<file path="src/rtl/uart_pkg.sv">
// Shared definitions for the UART transmit-queue slice.
//   BYTE_W      : width of one queued byte
//   txq_state_t : feeder FSM states
package uart_pkg;

    localparam int unsigned BYTE_W = 8;

    typedef enum logic [1:0] {
        IDLE,
        WAIT_BUSY,
        WAIT_DONE
    } txq_state_t;

endpackage

</file>
<file path="src/rtl/uart_sync_fifo.sv">
// Byte FIFO with registered level/full/empty.
// Ports:
//   i_clk, i_rst  : clock, asynchronous active-high reset
//   i_wr_en       : write strobe; ignored while full
//   i_wr_data     : byte to store
//   i_rd_en       : pop strobe; ignored while empty
//   o_rd_data     : head byte (valid while !o_empty)
//   o_full        : DEPTH bytes held
//   o_empty       : no bytes held
//   o_level       : bytes held (0..DEPTH)
module uart_sync_fifo
    import uart_pkg::*;
#(
    parameter int unsigned DEPTH = 16,
    parameter int unsigned AW    = $clog2(DEPTH)
) (
    input  logic              i_clk,
    input  logic              i_rst,
    input  logic              i_wr_en,
    input  logic [BYTE_W-1:0] i_wr_data,
    input  logic              i_rd_en,
    output logic [BYTE_W-1:0] o_rd_data,
    output logic              o_full,
    output logic              o_empty,
    output logic [AW:0]       o_level
);

    localparam logic [AW:0] FULL_LEVEL = (AW + 1)'(DEPTH);

    logic [BYTE_W-1:0] r_mem [DEPTH];
    logic [AW-1:0]     r_wr_ptr;
    logic [AW-1:0]     r_rd_ptr;
    logic [AW:0]       r_level;
    logic              r_full;
    logic              r_empty;

    logic              w_push;
    logic              w_pop;
    logic [AW:0]       w_level_d;

    // A write while full is dropped even if a pop frees a slot this cycle.
    assign w_push = i_wr_en && !r_full;
    assign w_pop  = i_rd_en && !r_empty;

    always_comb begin
        w_level_d = r_level;
        case ({w_push, w_pop})
            2'b10:   w_level_d = r_level + 1'b1;
            2'b01:   w_level_d = r_level - 1'b1;
            default: w_level_d = r_level;
        endcase
    end

    always_ff @(posedge i_clk or posedge i_rst) begin
        if (i_rst) begin
            r_wr_ptr <= '0;
            r_rd_ptr <= '0;
            r_level  <= '0;
            r_full   <= 1'b0;
            r_empty  <= 1'b1;
        end else begin
            if (w_push) r_wr_ptr <= r_wr_ptr + 1'b1;
            if (w_pop)  r_rd_ptr <= r_rd_ptr + 1'b1;
            r_level <= w_level_d;
            r_full  <= (w_level_d == FULL_LEVEL);
            r_empty <= (w_level_d == '0);
        end
    end

    // Storage needs no reset; contents are meaningless while level is 0.
    always_ff @(posedge i_clk) begin
        if (w_push) r_mem[r_wr_ptr] <= i_wr_data;
    end

    assign o_rd_data = r_mem[r_rd_ptr];
    assign o_full    = r_full;
    assign o_empty   = r_empty;
    assign o_level   = r_level;

endmodule

</file>
<file path="src/rtl/uart_tx_queue.sv">
// Byte queue plus feeder FSM in front of one UART transmitter channel.
// Host bursts bytes in; the feeder hands them to the transmitter one at a
// time over the send/data/ready handshake.
// Build option: define UART_TXQ_OVF_EN to enable the sticky overflow flag;
// otherwise o_ovf is tied low and i_ovf_clr is ignored.
// Ports:
//   i_clk, i_rst     : clock, asynchronous active-high reset
//   i_wr_en/i_wr_data: host byte write (dropped while o_full)
//   o_full, o_empty  : queue flags
//   o_level          : bytes queued (0..DEPTH)
//   o_uart_send      : one-cycle start pulse to transmitter
//   o_uart_tx_data   : byte for transmitter, updated only on a pop
//   i_uart_ready     : transmitter idle (1) / busy (0)
//   o_ovf, i_ovf_clr : sticky overflow flag and its clear
module uart_tx_queue
    import uart_pkg::*;
#(
    parameter int unsigned DEPTH = 16,
    parameter int unsigned AW    = $clog2(DEPTH)
) (
    input  logic              i_clk,
    input  logic              i_rst,
    input  logic              i_wr_en,
    input  logic [BYTE_W-1:0] i_wr_data,
    output logic              o_full,
    output logic              o_empty,
    output logic [AW:0]       o_level,
    output logic              o_uart_send,
    output logic [BYTE_W-1:0] o_uart_tx_data,
    input  logic              i_uart_ready,
    output logic              o_ovf,
    input  logic              i_ovf_clr
);

    txq_state_t        r_state;
    txq_state_t        w_state_d;
    logic              r_send;
    logic [BYTE_W-1:0] r_tx_data;
    logic              w_pop;
    logic [BYTE_W-1:0] w_head;
    logic              w_empty;
    logic              w_full;

    uart_sync_fifo #(
        .DEPTH (DEPTH),
        .AW    (AW)
    ) u_fifo (
        .i_clk     (i_clk),
        .i_rst     (i_rst),
        .i_wr_en   (i_wr_en),
        .i_wr_data (i_wr_data),
        .i_rd_en   (w_pop),
        .o_rd_data (w_head),
        .o_full    (w_full),
        .o_empty   (w_empty),
        .o_level   (o_level)
    );

    always_comb begin
        w_state_d = r_state;
        w_pop     = 1'b0;
        case (r_state)
            IDLE: begin
                if (!w_empty && i_uart_ready) begin
                    w_pop     = 1'b1;
                    w_state_d = WAIT_BUSY;
                end
            end
            // Transmitter has not yet acknowledged the pulse by going busy.
            WAIT_BUSY: if (!i_uart_ready) w_state_d = WAIT_DONE;
            WAIT_DONE: if (i_uart_ready)  w_state_d = IDLE;
            default:   w_state_d = IDLE;
        endcase
    end

    // Send and data are registered together so the byte is valid for the
    // whole pulse cycle and held until the next pop.
    always_ff @(posedge i_clk or posedge i_rst) begin
        if (i_rst) begin
            r_state   <= IDLE;
            r_send    <= 1'b0;
            r_tx_data <= '0;
        end else begin
            r_state <= w_state_d;
            r_send  <= w_pop;
            if (w_pop) r_tx_data <= w_head;
        end
    end

    assign o_uart_send    = r_send;
    assign o_uart_tx_data = r_tx_data;
    assign o_full         = w_full;
    assign o_empty        = w_empty;

`ifdef UART_TXQ_OVF_EN
    logic r_ovf;

    // A dropped write in the same cycle as a clear leaves the flag set.
    always_ff @(posedge i_clk or posedge i_rst) begin
        if (i_rst) begin
            r_ovf <= 1'b0;
        end else if (i_wr_en && w_full) begin
            r_ovf <= 1'b1;
        end else if (i_ovf_clr) begin
            r_ovf <= 1'b0;
        end
    end

    assign o_ovf = r_ovf;
`else
    logic w_unused_ovf_clr;

    assign w_unused_ovf_clr = i_ovf_clr;
    assign o_ovf            = 1'b0;
`endif

endmodule

</file>
<file path="config.mk">
export PLATFORM = asap7
export DESIGN_NAME = uart_tx_queue
export DESIGN_NICKNAME = d
export VERILOG_FILES = /design/src/rtl/uart_pkg.sv /design/src/rtl/uart_sync_fifo.sv /design/src/rtl/uart_tx_queue.sv
export SDC_FILE = /design/constraint.sdc
export NUM_CORES = 1
export LEC_CHECK = 0
export BUFFER_PORTS_ARGS = -buffer_cell BUFx2_ASAP7_75t_R
export CELL_PAD_IN_SITES_DETAIL_PLACEMENT = 0
export CELL_PAD_IN_SITES_GLOBAL_PLACEMENT = 1
export CORE_ASPECT_RATIO = 1.2
export CORE_MARGIN = 0.75
export CORE_UTILIZATION = 54
export CORNER = TC
export CTS_CLUSTER_DIAMETER = 8
export DETAILED_ROUTE_END_ITERATION = 8
export PLACE_DENSITY = 0.95
export SKIP_CTS_REPAIR_TIMING = 1
export SYNTH_ARGS = -nofsm -noshare
export SYNTH_HDL_FRONTEND = slang
export SYNTH_SLANG_ARGS = --single-unit
</file>
<file path="constraint.sdc">
# times in ps, capacitances in fF
create_clock -name i_clk -period 970 [get_ports i_clk]
set_clock_uncertainty 5 [all_clocks]
set_input_delay 145.5 -clock i_clk [delete_from_list [all_inputs] [get_ports i_clk]]
set_output_delay 145.5 -clock i_clk [all_outputs]
set_load 5 [all_outputs]
</file>
After elaboration in Yosys (flattened, before gate mapping) --
Memories as Yosys holds them, arrays and structs flattened. A register that Yosys moved wholly into a read port is not among the register bits. Index checks and enable logic that the tools add are counted.
Cells by class: $add $sub $neg 4, multipliers 0, divide/modulo/power cells 0, order comparisons 0, equal/unequal tests 8, shifts and indexed selects 0, mux-type cells 9, bitwise logic cells 0, reduce and logical (&&, ||, !) cells 8
Operators by type and width (count):
- 5-bit case mux with 2 select lines | 1
- 4-bit by 1-bit adder with 4-bit output, second input constant | 2
- 2-bit two-way mux | 3
- 2-bit inequality test, second input constant | 3
- 2-bit case mux with 3 select lines | 1
- 5-bit by 1-bit adder with 5-bit output, second input constant | 1
- 5-bit equality test, second input constant | 1
- 5-bit zero test | 1
- 5-bit by 1-bit subtractor with 5-bit output, second input constant | 1
- 2-bit by 1-bit equality test with 1-bit output, second input constant | 2
- 2-bit equality test, second input constant | 2
- 1-bit two-way mux | 4
- 1-bit logical AND | 3
- 3-bit AND reduction | 1
- 1-bit zero test | 2
- 2-bit zero test | 1
Storage, ports and cells: register bits after elaboration 18, latch bits 0, memory bits (writable) 128, bits in read-only memories 0, input bits 13, output and inout port bits 17, logic and storage cells 37, memories 1
Memories:
- u_fifo.r_mem | words 16, width 8, rd ports 1, clocked after Yosys merged registers in 1, wr ports 1, RTL line uart_sync_fifo.sv:30 | logic [BYTE_W-1:0] r_mem [DEPTH];

Depth between registers and ports, before layout --
Gate-level depths: netlist (run 1).
word-level depth 8, mapped depth 13, depth with buffers taken out 12

Hierarchy --
A second synthesis (run 1) with hierarchy kept.
Unflattened totals: cells, all modules 823, area, all modules 108.577 um^2
By module, submodules not included:
- uart_sync_fifo | instances 1, cells an instance 774, area an instance 101.214 um^2, sequential area each 43.011 um^2
- uart_tx_queue | instances 1, cells an instance 49, area an instance 7.363 um^2, sequential area each 4.170 um^2

Worst setup path after synthesis (run 1) --
OpenSTA, ideal clock, no wires.
kind input port to flip-flop, start input port i_uart_ready, end register u_fifo.r_empty (netlist: u_fifo.o_empty), setup time 18.5 ps, arrival time 434.1 ps, required time 946.5 ps, slack 512.4 ps, cell stages on the path 12, buffers on the path 1, cell sequence AND2x4 -> NAND3x2 -> INVx4 -> BUFx12f -> NAND2x1 -> INVx1 -> FAx1 -> XOR2x2 -> AND3x1 -> OA211x2 -> OA211x2 -> AND2x4
Between the ends: cells in the longest elaborated chain, start to end 7, elaborated cells between the ends (all ways) 8, those cells by class 2 x eq/ne; 3 x mux; 3 x reduce/logical
RTL lines:
- start: declaration | RTL line uart_tx_queue.sv:30 | input logic i_uart_ready,
- 1-bit logical AND * | RTL line uart_tx_queue.sv:64 | if (!w_empty && i_uart_ready) begin
- 1-bit two-way mux * | RTL line uart_tx_queue.sv:64
- 1-bit two-way mux * | RTL line uart_tx_queue.sv:62 | case (r_state)
- net u_fifo.i_rd_en | RTL line uart_sync_fifo.sv:21 | input logic i_rd_en,
- 1-bit logical AND * | RTL line uart_sync_fifo.sv:43 | assign w_pop = i_rd_en && !r_empty;
- 2-bit by 1-bit equality test with 1-bit output or 2-bit equality test (tied branches) | RTL line uart_sync_fifo.sv:47 | case ({w_push, w_pop})
- 5-bit case mux with 2 select lines * | RTL line uart_sync_fifo.sv:47
- 5-bit zero test * | RTL line uart_sync_fifo.sv:66 | r_empty <= (w_level_d == '0);
- end signal: assignment | RTL line uart_sync_fifo.sv:66
- end: declaration | RTL line uart_sync_fifo.sv:35 | logic r_empty;
The timed path passes the listed nets; every way through them passes the cells marked *. A chain may end at the register's enable or synchronous reset.

Worst setup path after layout (run 1) --
start input port i_uart_ready, end register u_fifo.r_empty (netlist: u_fifo.o_empty)
Between the ends: cells in the longest elaborated chain, start to end 7, elaborated cells between the ends (all ways) 8, those cells by class 2 x eq/ne; 3 x mux; 3 x reduce/logical
RTL lines (RTL line):
- 1-bit logical AND * | uart_tx_queue.sv:64
- 1-bit two-way mux * | uart_tx_queue.sv:64
- 1-bit two-way mux * | uart_tx_queue.sv:62
- 1-bit logical AND * | uart_sync_fifo.sv:43
- 2-bit by 1-bit equality test with 1-bit output or 2-bit equality test (tied branches) | uart_sync_fifo.sv:47
- 5-bit case mux with 2 select lines * | uart_sync_fifo.sv:47
- 5-bit zero test * | uart_sync_fifo.sv:66
Mark *: on every way between the ends. The rest lies on a longest branch, timed or not.

==> summary.md, run 1 <==
| Metric | Value |
|---|---|
| Status | completed |
| Share of cells above drive strength 1 | 0.282 |
| Clk buf depth | 2 |
| Die extent in y | about 17 µm |
| Post-synth top area share | 0.357 |
| Max_cap viols | 0 |
| CP Data Arrival Time | 497 ps |
| Most frequent cell after synthesis | DFFHQNx1 |
| Fin crit period | 442 ps |
| Setup crit start kind | primary input |
| Largest net degree at the start of global routing | 53 |
| Routability Congestion | around 0.57 |
| Ys flop type | DFFHQNx1 |
| Register area share after synthesis | 0.451 |
| Max frequency | 2.26 GHz |
| Worst skew pair latency | roughly 84 ps |
| Initial Utilization | 0.545 |
| CP max stage delay | a little over 50 ps |
| Clk pin slew, worst setup/hold paths | 15 ps |
| Final nets | 819 |
| Worst vdd ir | approximately 2300 µV |
| Final Cycle Share | 0.456 |
| GRT Total Usage | 0.101 |
| First-pass GRT wire length | 3.04 mm |
| Via count | 6775 |
| Reg2reg setup slack | 540 ps |
| Synth cell count leaders | DFFHQNx1, NAND2x1, AO21x1, INVx1, NOR2x1 |
| Critical-path cell list | BUFx2, AND2x4, NAND3x2, INVx4, NAND2x1, INVx1, FAx1, XOR2x2, AND3x1, OA211x2, OA211x2, AND2x4 |
| Inserted Diodes | 0 |
| Standard-cell rows | 56 |
| Worst setup margin | 528 ps |
| Crit path max-delay family | simple AND/OR/NAND/NOR gates |
| Leak | 88.8 nW |
| Num CTS Buffers | 17 |
| Synthesized cell area | 105 µm² |
| Final setup fails | 0 |
| CP endpoint kind | flip-flop |
| Final hold slack | between 60 and 70 ps |
| RSZ-0062 raised after global routing | no |
| Pre-CTS setup slack | 455 ps |
| CTS HTree Levels | 4 |
| Area grow syn2layout | 8.44% |
| Power per cell area | 9720 nW/µm² |
| First DRT Iteration DRCs | 142 |
| I/O pin total | 30 |
| Synth Register Bits | 154 |
| Setup TNS Final | 0 ps |
| Vias in the first global route | 6281 |
| DRT Wirelength | 1.88 mm |
| Via/cell ratio | 7.28 |
| Die ar. | 238 µm² |
| DRC viols | 0 |
| Antenna violation net count after detailed routing | 0 |
| DR WL/cell | 2.03 µm |
| Post-DP HPWL | 1.29 mm |
| Number of port buffers | 27 |
| Ys Warns | 1 |
| Core Region | 192 µm² |
| Dominant cell type by area after synthesis | DFFHQNx1 |
| CTS tree | built |
| CP max-delay cell | FAx1 |
| Post-Syn Instances | 793 |
| Worst-margin pin slew | 165 ps |
| Slew HR | 0.484 |
| CP Data Required Time | 1025 ps |
| Final Max Slew Viols | 0 |
| Cell variety after synth | 35 |
| Root Driver | BUFx4 |
| Die width | 14.2 µm |
| DR pass1 iterations | 4 |
| Synth top area cells | DFFHQNx1, DFFASRHQNx1, NAND2x1, AO21x1, OA21x2 |
| Fraction of registers with async set/reset | 0.169 |
| Final hold viol count | 0 |
| Critical path class | primary input to flip-flop |
| Mean Syn Cell Area | 0.132 µm² |
| CTS sink count | 154 |
| CP bufs+invs | 3 |
| Total congestion overflow | 0 |
| Crit path max fanout | 11 |
| Hold Crit Class | flip-flop to flip-flop |
-- final cells by class --
type / count / area, µm²
Tie cell: 27 / 1.18
Clock buffer: 30 / 6.90
Fill cell: 937 / 78.4
Clock inverter: 2 / 0.175
Timing Repair Buffer: 30 / 2.23
Tap cell: 112 / 3.27
Inverter: 75 / 3.35
Multi-Input combinational cell: 500 / 49.2
Sequential cell: 154 / 47.2
-- worst reg2reg max path, stage delays in order, from the launching register on --
cell and delay (ps):
DFFASRHQNx1 67, AND2x4 30, NAND3x2 35, INVx4 26, NAND2x1 32, INVx1 25
FAx1 51, XOR2x2 39, AND3x1 26, OA211x2 27, OA211x2 30, AND2x4 20
-- metrics by stage --
| step | std cells | power (mW) | area [µm²] | utilization |
|---|---|---|---|---|
| 2_1_floorplan | 818 | 0.842 | 106 | - |
| 3_3_place_gp | 898 | 0.873 | 106 | 0.555 |
| 3_5_place_dp | 898 | 0.881 | 106 | 0.555 |
| 4_1_cts | 930 | 1.10 | 113 | 0.591 |
| 5_1_grt | 930 | 1.14 | 113 | 0.591 |
| 6_report | 930 | 1.10 | 113 | 0.591 |
-- registers in the layout, indices dropped and copies added (netlist names) --
register,count
u_fifo.r_rd_ptr,4
u_fifo.r_mem,128
u_fifo.o_full,1
u_fifo.r_wr_ptr,4
u_fifo.o_empty,1
u_fifo.o_level,5
r_state,2
o_uart_send,1
o_uart_tx_data,8
-- layer usage --
layer,global-route usage,vias to the layer above,wire (µm)
M7,0,-,0
M6,0,0,0
M5,0.0244,0,29
M4,0.0206,34,131
M3,0.217,320,1010
M2,0.229,3800,714
M1,-,2621,-
-- power breakdown --
part | switching, mW | total, mW | internal [mW] | leakage [nW]
Combinational | 0.208 | 0.442 | 0.233 | 44.4
Sequential | 0.0771 | 0.437 | 0.360 | 33.7
Clock | 0.0731 | 0.224 | 0.151 | 10.7
Total | 0.359 | 1.10 | 0.744 | 88.8
-- worst paths after layout --
check | start | cells past startpoint | end
max in group asynchronous | i_rst | 3 | u_fifo.o_empty
worst min-delay path | u_fifo.r_mem[5][4] | 2 | u_fifo.r_mem[5][4]
worst max-delay path | i_uart_ready | 12 | u_fifo.o_empty
worst min register to register | u_fifo.r_mem[5][4] | 2 | u_fifo.r_mem[5][4]
worst max register to register | r_state[1] | 11 | u_fifo.o_empty
min in group asynchronous | i_rst | 3 | o_uart_tx_data[1]
-- cell families (layout without fill, tap and decap cells) --
kind of cell	after synthesis	in the layout	synth area share
AO/OA/AOI/OAI	236	236	0.231
XOR/XNOR	11	11	0.0170
adder cells (fa/ha/maj)	1	1	0.00195
buffers and inverters	137	137	0.0782
flip-flops	154	154	0.451
other	2	27	0.000836
AND/OR/NAND/NOR	252	252	0.220
-- cells in the final DEF, fill, tap and decap left out, drive strengths merged, types with 2 or more instances in the layout --
cell,n
AND2,32
OR5,5
AND4,3
OA211,54
INV,77
OR4,8
OA21,68
AND5,2
AO221,7
AOI22,6
BUF,60
TIEHI,26
DFFASRHQN,26
AO21,93
NAND3,3
NOR2,70
AND3,8
NAND2,109
DFFHQN,128
OAI21,7
XNOR2,10
OR3,10
(Power assumes the default switching activity.)
==> inputs of run 2 (changes only) <==
--- a/config.mk
+++ b/config.mk
@@ -10,11 +10,11 @@
 export CELL_PAD_IN_SITES_GLOBAL_PLACEMENT = 1
 export CORE_ASPECT_RATIO = 1.2
 export CORE_MARGIN = 0.75
-export CORE_UTILIZATION = 54
+export CORE_UTILIZATION = 50
 export CORNER = TC
 export CTS_CLUSTER_DIAMETER = 8
 export DETAILED_ROUTE_END_ITERATION = 8
-export PLACE_DENSITY = 0.95
+export PLACE_DENSITY = 0.93
 export SKIP_CTS_REPAIR_TIMING = 1
 export SYNTH_ARGS = -nofsm -noshare
 export SYNTH_HDL_FRONTEND = slang
==> constraint.sdc (replaced) <==
# times in ps, capacitances in fF
create_clock -name i_clk -period 410 [get_ports i_clk]
set_clock_uncertainty 5 [all_clocks]
set_input_delay 61.5 -clock i_clk [delete_from_list [all_inputs] [get_ports i_clk]]
set_output_delay 61.5 -clock i_clk [all_outputs]
set_load 5 [all_outputs]
==> run 2 against run 1 <==
Global-route usage decreased by 0.65 points. Sequential share of layout area decreased by 0.39 points. Total power increased by 140%. Flip-flop and latch count unchanged. Clock power increased by 130%. Critical path type is now flip-flop to flip-flop. Largest power group unchanged. Highest routed layer unchanged.
==> summary.md, run 2 (synthesis results as in run 1) <==
| Metric | Value |
|---|---|
| Status | completed (unchanged) |
| RSZ-0062 raised after global routing | no (unchanged) |
| Leak | 89.3 nW (was 88.8 nW) |
| Final Total Pwr | 2.59 mW (was 1.10 mW) |
| Die width | 14.7 µm (was 14.2 µm) |
| Final setup fails | 0 (unchanged) |
| Fillers | 1063 (was 937) |
| M3 Routed Length | 974 µm (was 1.01 mm) |
| Final nets | 829 (was 819) |
| Pre-CTS setup slack | 22.7 ps (was 455 ps) |
| Final Max Slew Viols | 0 (unchanged) |
| Largest net degree at the start of global routing | 52 (was 53) |
| Non-filler instance count after layout | 944 (was 930) |
| Standard-cell rows | 58 (was 56) |
| Area grow syn2layout | 9.46% (was 8.44%) |
| Switching power total | 0.867 mW (was 0.359 mW) |
| DR WL/cell | 2.03 µm (about the same) |
| CP Data Arrival Time | 445 ps (was 497 ps) |
| Fin crit period | between 300 and 400 ps |
| Switching Fraction | 0.335 (was 0.325) |
| GRT Total Usage | 0.0946 (was 0.101) |
| CP max stage delay | 66 ps (was 51 ps) |
| I/O pin total | 30 (unchanged) |
| M4 WL | 176 µm (was 131 µm) |
| Initial Utilization | 0.507 (was 0.545) |
| P_int | 1.73 mW (was 0.744 mW) |
| Reg2reg setup slack | 30 ps (was 540 ps) |
| Final Cycle Share | 0.927 |
| Critical-path cell list | AND2x4, NAND3x2, INVx4, NAND2x1, INVx1, FAx1, XOR2x2, AND3x1, OA211x2, OA211x2, AND2x4 (was BUFx2, AND2x4, NAND3x2, INVx4, NAND2x1, INVx1, FAx1, XOR2x2, AND3x1, OA211x2, OA211x2, AND2x4) |
| Slew HR | 0.492 (was 0.484) |
| Power per cell area | 22600 nW/µm² (was 9720 nW/µm²) |
| Top reg by flops | u_fifo.r_mem (unchanged) |
| Vias in the first global route | 5943 (was 6281) |
| DP Area | 107 µm² (was 106 µm²) |
| Logic pwr share | 0.408 (was 0.401) |
| CP Data Required Time | 475 ps (was 1025 ps) |
| Clk pin slew, worst setup/hold paths | 17 ps (was 15 ps) |
| Antenna violation net count after detailed routing | 0 (unchanged) |
| Final hold slack | 10.6 ps (was 60.4 ps) |
| DRC viols | 0 (unchanged) |
| Inst Count DP | 909 (was 898) |
| DR pass1 iterations | 4 (unchanged) |
| Die ar. | 255 µm² (was 238 µm²) |
| R2R depth | 11 (unchanged) |
| CTS sink count | 154 (unchanged) |
| Setup TNS Final | 0 ps (unchanged) |
| Reg2reg start | r_state[1] (unchanged) |
| Critical path class | flip-flop to flip-flop (was primary input to flip-flop) |
| Total congestion overflow | 0 (unchanged) |
| Final hold viol count | 0 (unchanged) |
| Worst setup margin | 30.1 ps (was 528 ps) |
| Worst vdd ir | 5260 µV (was 2310 µV) |
| Via/cell ratio | 7.04 (was 7.28) |
| First-pass GRT wire length | 3.00 mm (was 3.04 mm) |
| CTS HTree Levels | 4 (unchanged) |
| DRT Wirelength | 1.92 mm (was 1.88 mm) |
| Reg2reg end | u_fifo.o_empty (unchanged) |
| Share of cells above drive strength 1 | 0.291 (was 0.282) |
| Most frequent cells in the layout | DFFHQNx1, NAND2x1, AO21x1, INVx1, NOR2x1 (unchanged) |
| Via count | 6645 (was 6775) |
| CTS tree | built (unchanged) |
| Hold Crit Class | primary input to async pin (was flip-flop to flip-flop) |
| Max reg flops | 128 (unchanged) |
| Die extent in y | 17.3 µm (was 16.7 µm) |
| Post-DP HPWL | 1.25 mm (was 1.29 mm) |
| Max_cap viols | 0 (unchanged) |
| Routability Congestion | 0.569 (unchanged) |
| Worst skew pair latency | 85 ps (was 84 ps) |
| Commonest non-fill, non-tap cell in the layout | DFFHQNx1 (unchanged) |
| Max frequency | between 2 and 3 GHz |
| Worst-margin pin slew | 163 ps (was 165 ps) |
| Beginning of the critical path | r_state[1] (was i_uart_ready) |
| Num CTS Buffers | 17 (unchanged) |
| Root Driver | BUFx4 (unchanged) |
| M2 WL | 728 µm (was 714 µm) |
| Crit path max fanout | 5 (was 11) |
| Cell area after layout | 115 µm² (was 113 µm²) |
| Inserted Diodes | 0 (unchanged) |
| First DRT Iteration DRCs | 179 (was 142) |
| CP endpoint kind | flip-flop (unchanged) |
| Clk buf depth | 2 (unchanged) |
| CP max-delay cell | DFFASRHQNx1 (was FAx1) |
| Number of port buffers | 27 (unchanged) |
| Core Region | 206 µm² (was 192 µm²) |
| Final Core Density | 0.555 (was 0.591) |
| Clk pwr share | 0.196 (was 0.203) |
| Share of power burned in registers | 0.396 (about the same) |
| Setup crit start kind | flip-flop (was primary input) |
==> run 2: power by group through the flow <==
| stage | Sequential, mW | Combinational (mW) | Clock [mW] |
|---|---|---|---|
| after floorplan | 1.01 | 0.984 | 0 |
| after global placement | 1.04 | 1.04 | 0 |
| after detailed placement | 1.04 | 1.05 | 0 |
| after CTS | 1.03 | 1.06 | 0.512 |
| after global routing | 1.04 | 1.11 | 0.525 |
| final | 1.03 | 1.06 | 0.510 |
==> run 2: critical path, delay by kind of cell, from the launching register on <==
kind	cells	cell delay (ps)
and+or+nand+nor	5	113
DFF	1	66
AOI/OAI and AO/OA	2	56
adders and majority gates	1	52
xor gates and xnor gates	1	39
buffers and inverters	2	31
==> run 2: routing by layer <==
layer	vias up	share of wire	GRT usage
M7	-	0	0
M6	0	0	0
M5	0	0.019	0.0245
M4	33	0.092	0.0218
M3	330	0.51	0.197
M2	3641	0.38	0.219
M1	2641	-	-
==> run 2: cell type report <==
| type | count | area, µm² | share of cell area |
|---|---|---|---|
| clock buffer | 23 | 5.76 | 0.0503 |
| tap | 116 | 3.38 | 0.0295 |
| inverter | 75 | 3.35 | 0.0293 |
| tie | 27 | 1.18 | 0.0103 |
| timing repair buffer | 40 | 3.12 | 0.0272 |
| clock inverter | 9 | 1.37 | 0.0120 |
| multi-input combinational | 500 | 49.2 | 0.429 |
| sequential | 154 | 47.2 | 0.412 |
==> run 2: worst max path at each step <==
stage | end | slack [ps] | cells after the start
3_5_place_dp | u_fifo.o_empty | 23 | 12
2_1_floorplan | u_fifo.o_empty | 26 | 12
4_1_cts | u_fifo.o_empty | 30 | 11
3_3_place_gp | u_fifo.o_empty | 27 | 12
6_report | u_fifo.o_empty | 30 | 11
5_1_grt | u_fifo.o_empty | 18 | 11
==> inputs of run 3 (changes only) <==
--- a/config.mk
+++ b/config.mk
@@ -10,12 +10,11 @@
 export CELL_PAD_IN_SITES_GLOBAL_PLACEMENT = 1
 export CORE_ASPECT_RATIO = 1.2
 export CORE_MARGIN = 0.75
-export CORE_UTILIZATION = 50
+export CORE_UTILIZATION = 32
 export CORNER = TC
 export CTS_CLUSTER_DIAMETER = 8
 export DETAILED_ROUTE_END_ITERATION = 8
-export PLACE_DENSITY = 0.93
-export SKIP_CTS_REPAIR_TIMING = 1
+export PLACE_DENSITY_LB_ADDON = 0.05
 export SYNTH_ARGS = -nofsm -noshare
 export SYNTH_HDL_FRONTEND = slang
 export SYNTH_SLANG_ARGS = --single-unit
==> run 3 against run 2 <==
Via count grew 2.0%. Clock power grew 2%. Die area grew 50%. Global-route usage shrank 2.2 points.
==> summary.md, run 3 (synthesis results as in run 1) <==
| Metric | Value |
|---|---|
| Fillers | 1533 (was 1063) |
| Grt M3 use | 0.137 (was 0.197) |
| Multi-input logic area | 49.2 µm² (unchanged) |
| Largest net degree at the start of global routing | 52 (unchanged) |
| First DRT Iteration DRCs | 108 (was 179) |
| DRT Wirelength | 2.26 mm (was 1.92 mm) |
| Max reg flops | 128 (unchanged) |
| CP endpoint kind | flip-flop (unchanged) |
| R2R depth | 11 (unchanged) |
| Clk pin slew, worst setup/hold paths | 16 ps (was 17 ps) |
| Crit path max fanout | 4 (was 5) |
| CP max stage delay | 66 ps (about the same) |
| RSZ-0062 raised after global routing | no (unchanged) |
| Power per cell area | 22700 nW/µm² (was 22600 nW/µm²) |
| Min-Delay Startpoint | i_uart_ready |
| CP Data Arrival Time | 431 ps (was 445 ps) |
| Worst vdd ir | 5690 µV (was 5260 µV) |
| Standard-cell rows | 73 (was 58) |
| Die ar. | 384 µm² (was 255 µm²) |
| Post-DP HPWL | 1.52 mm (was 1.25 mm) |
| CTS HTree Levels | 4 (unchanged) |
| Status | completed (unchanged) |
| Reg2reg end | u_fifo.o_empty (unchanged) |
| Reg2reg setup slack | 41 ps (was 30 ps) |
| Critical-path cell list | AND2x4, NAND3x2, INVx4, NAND2x1, INVx1, FAx1, XOR2x2, AND3x1, OA211x2, OA211x2, AND2x4 (unchanged) |
| First-pass GRT wire length | 3.41 mm (was 3.00 mm) |
| CTS tree | built (unchanged) |
| Final hold viol count | 0 (unchanged) |
| DR WL/cell | 2.31 µm (was 2.03 µm) |
| CP Data Required Time | 472 ps (was 475 ps) |
| Reg2reg start | r_state[1] (unchanged) |
| Register area | 47.2 µm² (unchanged) |
| M3 Routed Length | 1.04 mm (was 974 µm) |
| Slew HR | 0.485 (was 0.492) |
| Inst Count DP | 942 (was 909) |
| Final nets | 832 (was 829) |
| Leak | 90.0 nW (was 89.3 nW) |
| Area grow syn2layout | 10.3% (was 9.46%) |
| M4 WL | 122 µm (was 176 µm) |
| GR Util M2 | 0.189 (was 0.219) |
| Final Max Slew Viols | 0 (unchanged) |
| DRC viols | 0 (unchanged) |
| M2 WL | 1.06 mm (was 728 µm) |
| Die extent in y | 21.3 µm (was 17.3 µm) |
| Num CTS Buffers | 17 (unchanged) |
| Post-CTS setup buffer count | 0 |
| Routability Congestion | 0.552 (was 0.569) |
| I/O pin total | 30 (unchanged) |
| Number of port buffers | 27 (unchanged) |
| Share of cells above drive strength 1 | 0.294 (was 0.291) |
| Top reg by flops | u_fifo.r_mem (unchanged) |
| Final setup fails | 0 (unchanged) |
| Critical path class | flip-flop to flip-flop (unchanged) |
| Worst skew pair latency | 86 ps (was 85 ps) |
| Initial Utilization | 0.322 (was 0.507) |
| Die width | 18.0 µm (was 14.7 µm) |
| Antenna violation net count after detailed routing | 0 (unchanged) |
| Most frequent cells in the layout | DFFHQNx1, NAND2x1, AO21x1, INVx1, NOR2x1 (unchanged) |
| Via count | 6781 (was 6645) |
| Hold EP | r_state[1] |
| DR pass1 iterations | 2 (was 4) |
| Root Driver | BUFx4 (unchanged) |
| CP max-delay cell | DFFASRHQNx1 (unchanged) |
| Beginning of the critical path | r_state[1] (unchanged) |
| Hold Crit Class | primary input to flip-flop (was primary input to async pin) |
| CTS resizes | 0 |
| CTS sink count | 154 (unchanged) |
| Core Region | 325 µm² (was 206 µm²) |
| Clk buf depth | 2 (unchanged) |
| Via/cell ratio | 6.94 (was 7.04) |
| Final Core Density | 0.356 (was 0.555) |
| Vias in the first global route | 5946 (was 5943) |
| Setup crit start kind | flip-flop (unchanged) |
| Max_cap viols | 0 (unchanged) |
| Non-filler instance count after layout | 977 (was 944) |
| Worst-margin pin slew | 165 ps (was 163 ps) |
| Max frequency | 2.71 GHz (was 2.63 GHz) |
| Fin crit period | 369 ps (was 380 ps) |
| Total congestion overflow | 0 (unchanged) |
| Most used routing layer | M2 (unchanged) |
| GRT Total Usage | 0.0730 (was 0.0946) |
| Setup TNS Final | 0 ps (unchanged) |
| Inserted Diodes | 0 (unchanged) |
| Hold path depth | 4 |
| M4 usage | 0.0179 (was 0.0218) |
| Commonest non-fill, non-tap cell in the layout | DFFHQNx1 (unchanged) |
| Final Cycle Share | 0.900 (was 0.927) |
==> run 3: cell types whose count changed in the layout (fill, tap and decap cells not counted) <==
cell | before | now
BUFx10 | 17 | 19
BUFx2 | 30 | 32
BUFx6f | 1 | 2
BUFx4f | 0 | 2
BUFx3 | 9 | 11
CKINVDCx5p33 | 2 | 0
INVx6 | 5 | 1
==> run 3: area by class of cell <==
cell class | count | area share
tie | 27 | 0.0102
sequential | 154 | 0.409
tap | 146 | 0.0369
timing repair buffer | 43 | 0.0298
multi-input combinational | 500 | 0.426
inverter | 75 | 0.0291
clock buffer | 29 | 0.0567
clock inverter | 3 | 0.00227
==> run 3: report_power, final <==
part,total (mW),switching (mW),internal (mW)
clock,0.518,0.179,0.339
sequential,1.02,0.171,0.851
combinational,1.08,0.514,0.563
==> run 3: timing repair <==
| item | CTS | global route |
|---|---|---|
| hold buffers | 3 | 0 |
| endpoints found under the setup margin | 0 | 0 |
| endpoints found under the hold margin | 6 | 0 |
==> run 3: critical path, delay by kind of cell (launching register included) <==
kind | cells | cell delay [ps]
xor+xnor | 1 | 35
fa+ha+maj | 1 | 39
buf+inv | 2 | 33
compound gates | 2 | 57
simple gates | 5 | 115
flops | 1 | 66
==> run 3: worst max path at each step <==
stage               slack (ps)  cells past startpoint              to
finish                      41                     11  u_fifo.o_empty
CTS                         40                     11  u_fifo.o_empty
floorplan                   26                     12  u_fifo.o_empty
global placement            35                     13   u_fifo.o_full
global route                30                     11  u_fifo.o_empty
detailed placement          35                     13   u_fifo.o_full
==> run 3: routing by layer <==
layer  part of all wire  vias to the layer above
M4                0.054                       23
M6                    0                        0
M7                    0                        -
M5                0.011                        0
M2                 0.47                     3831
M1                    -                     2647
M3                 0.46                      280
==> run 3: through the flow <==
stage          area, µm²  hold WS (ps)  setup slack, ps  total power, mW
5_1_grt              115          10.5             30.4             2.72
4_1_cts              115          11.2             39.7             2.63
3_3_place_gp         108          59.8             34.7             2.11
3_5_place_dp         108          59.7             35.0             2.12
6_report             115          15.2             41.2             2.62
2_1_floorplan        106          53.4             26.1             1.99
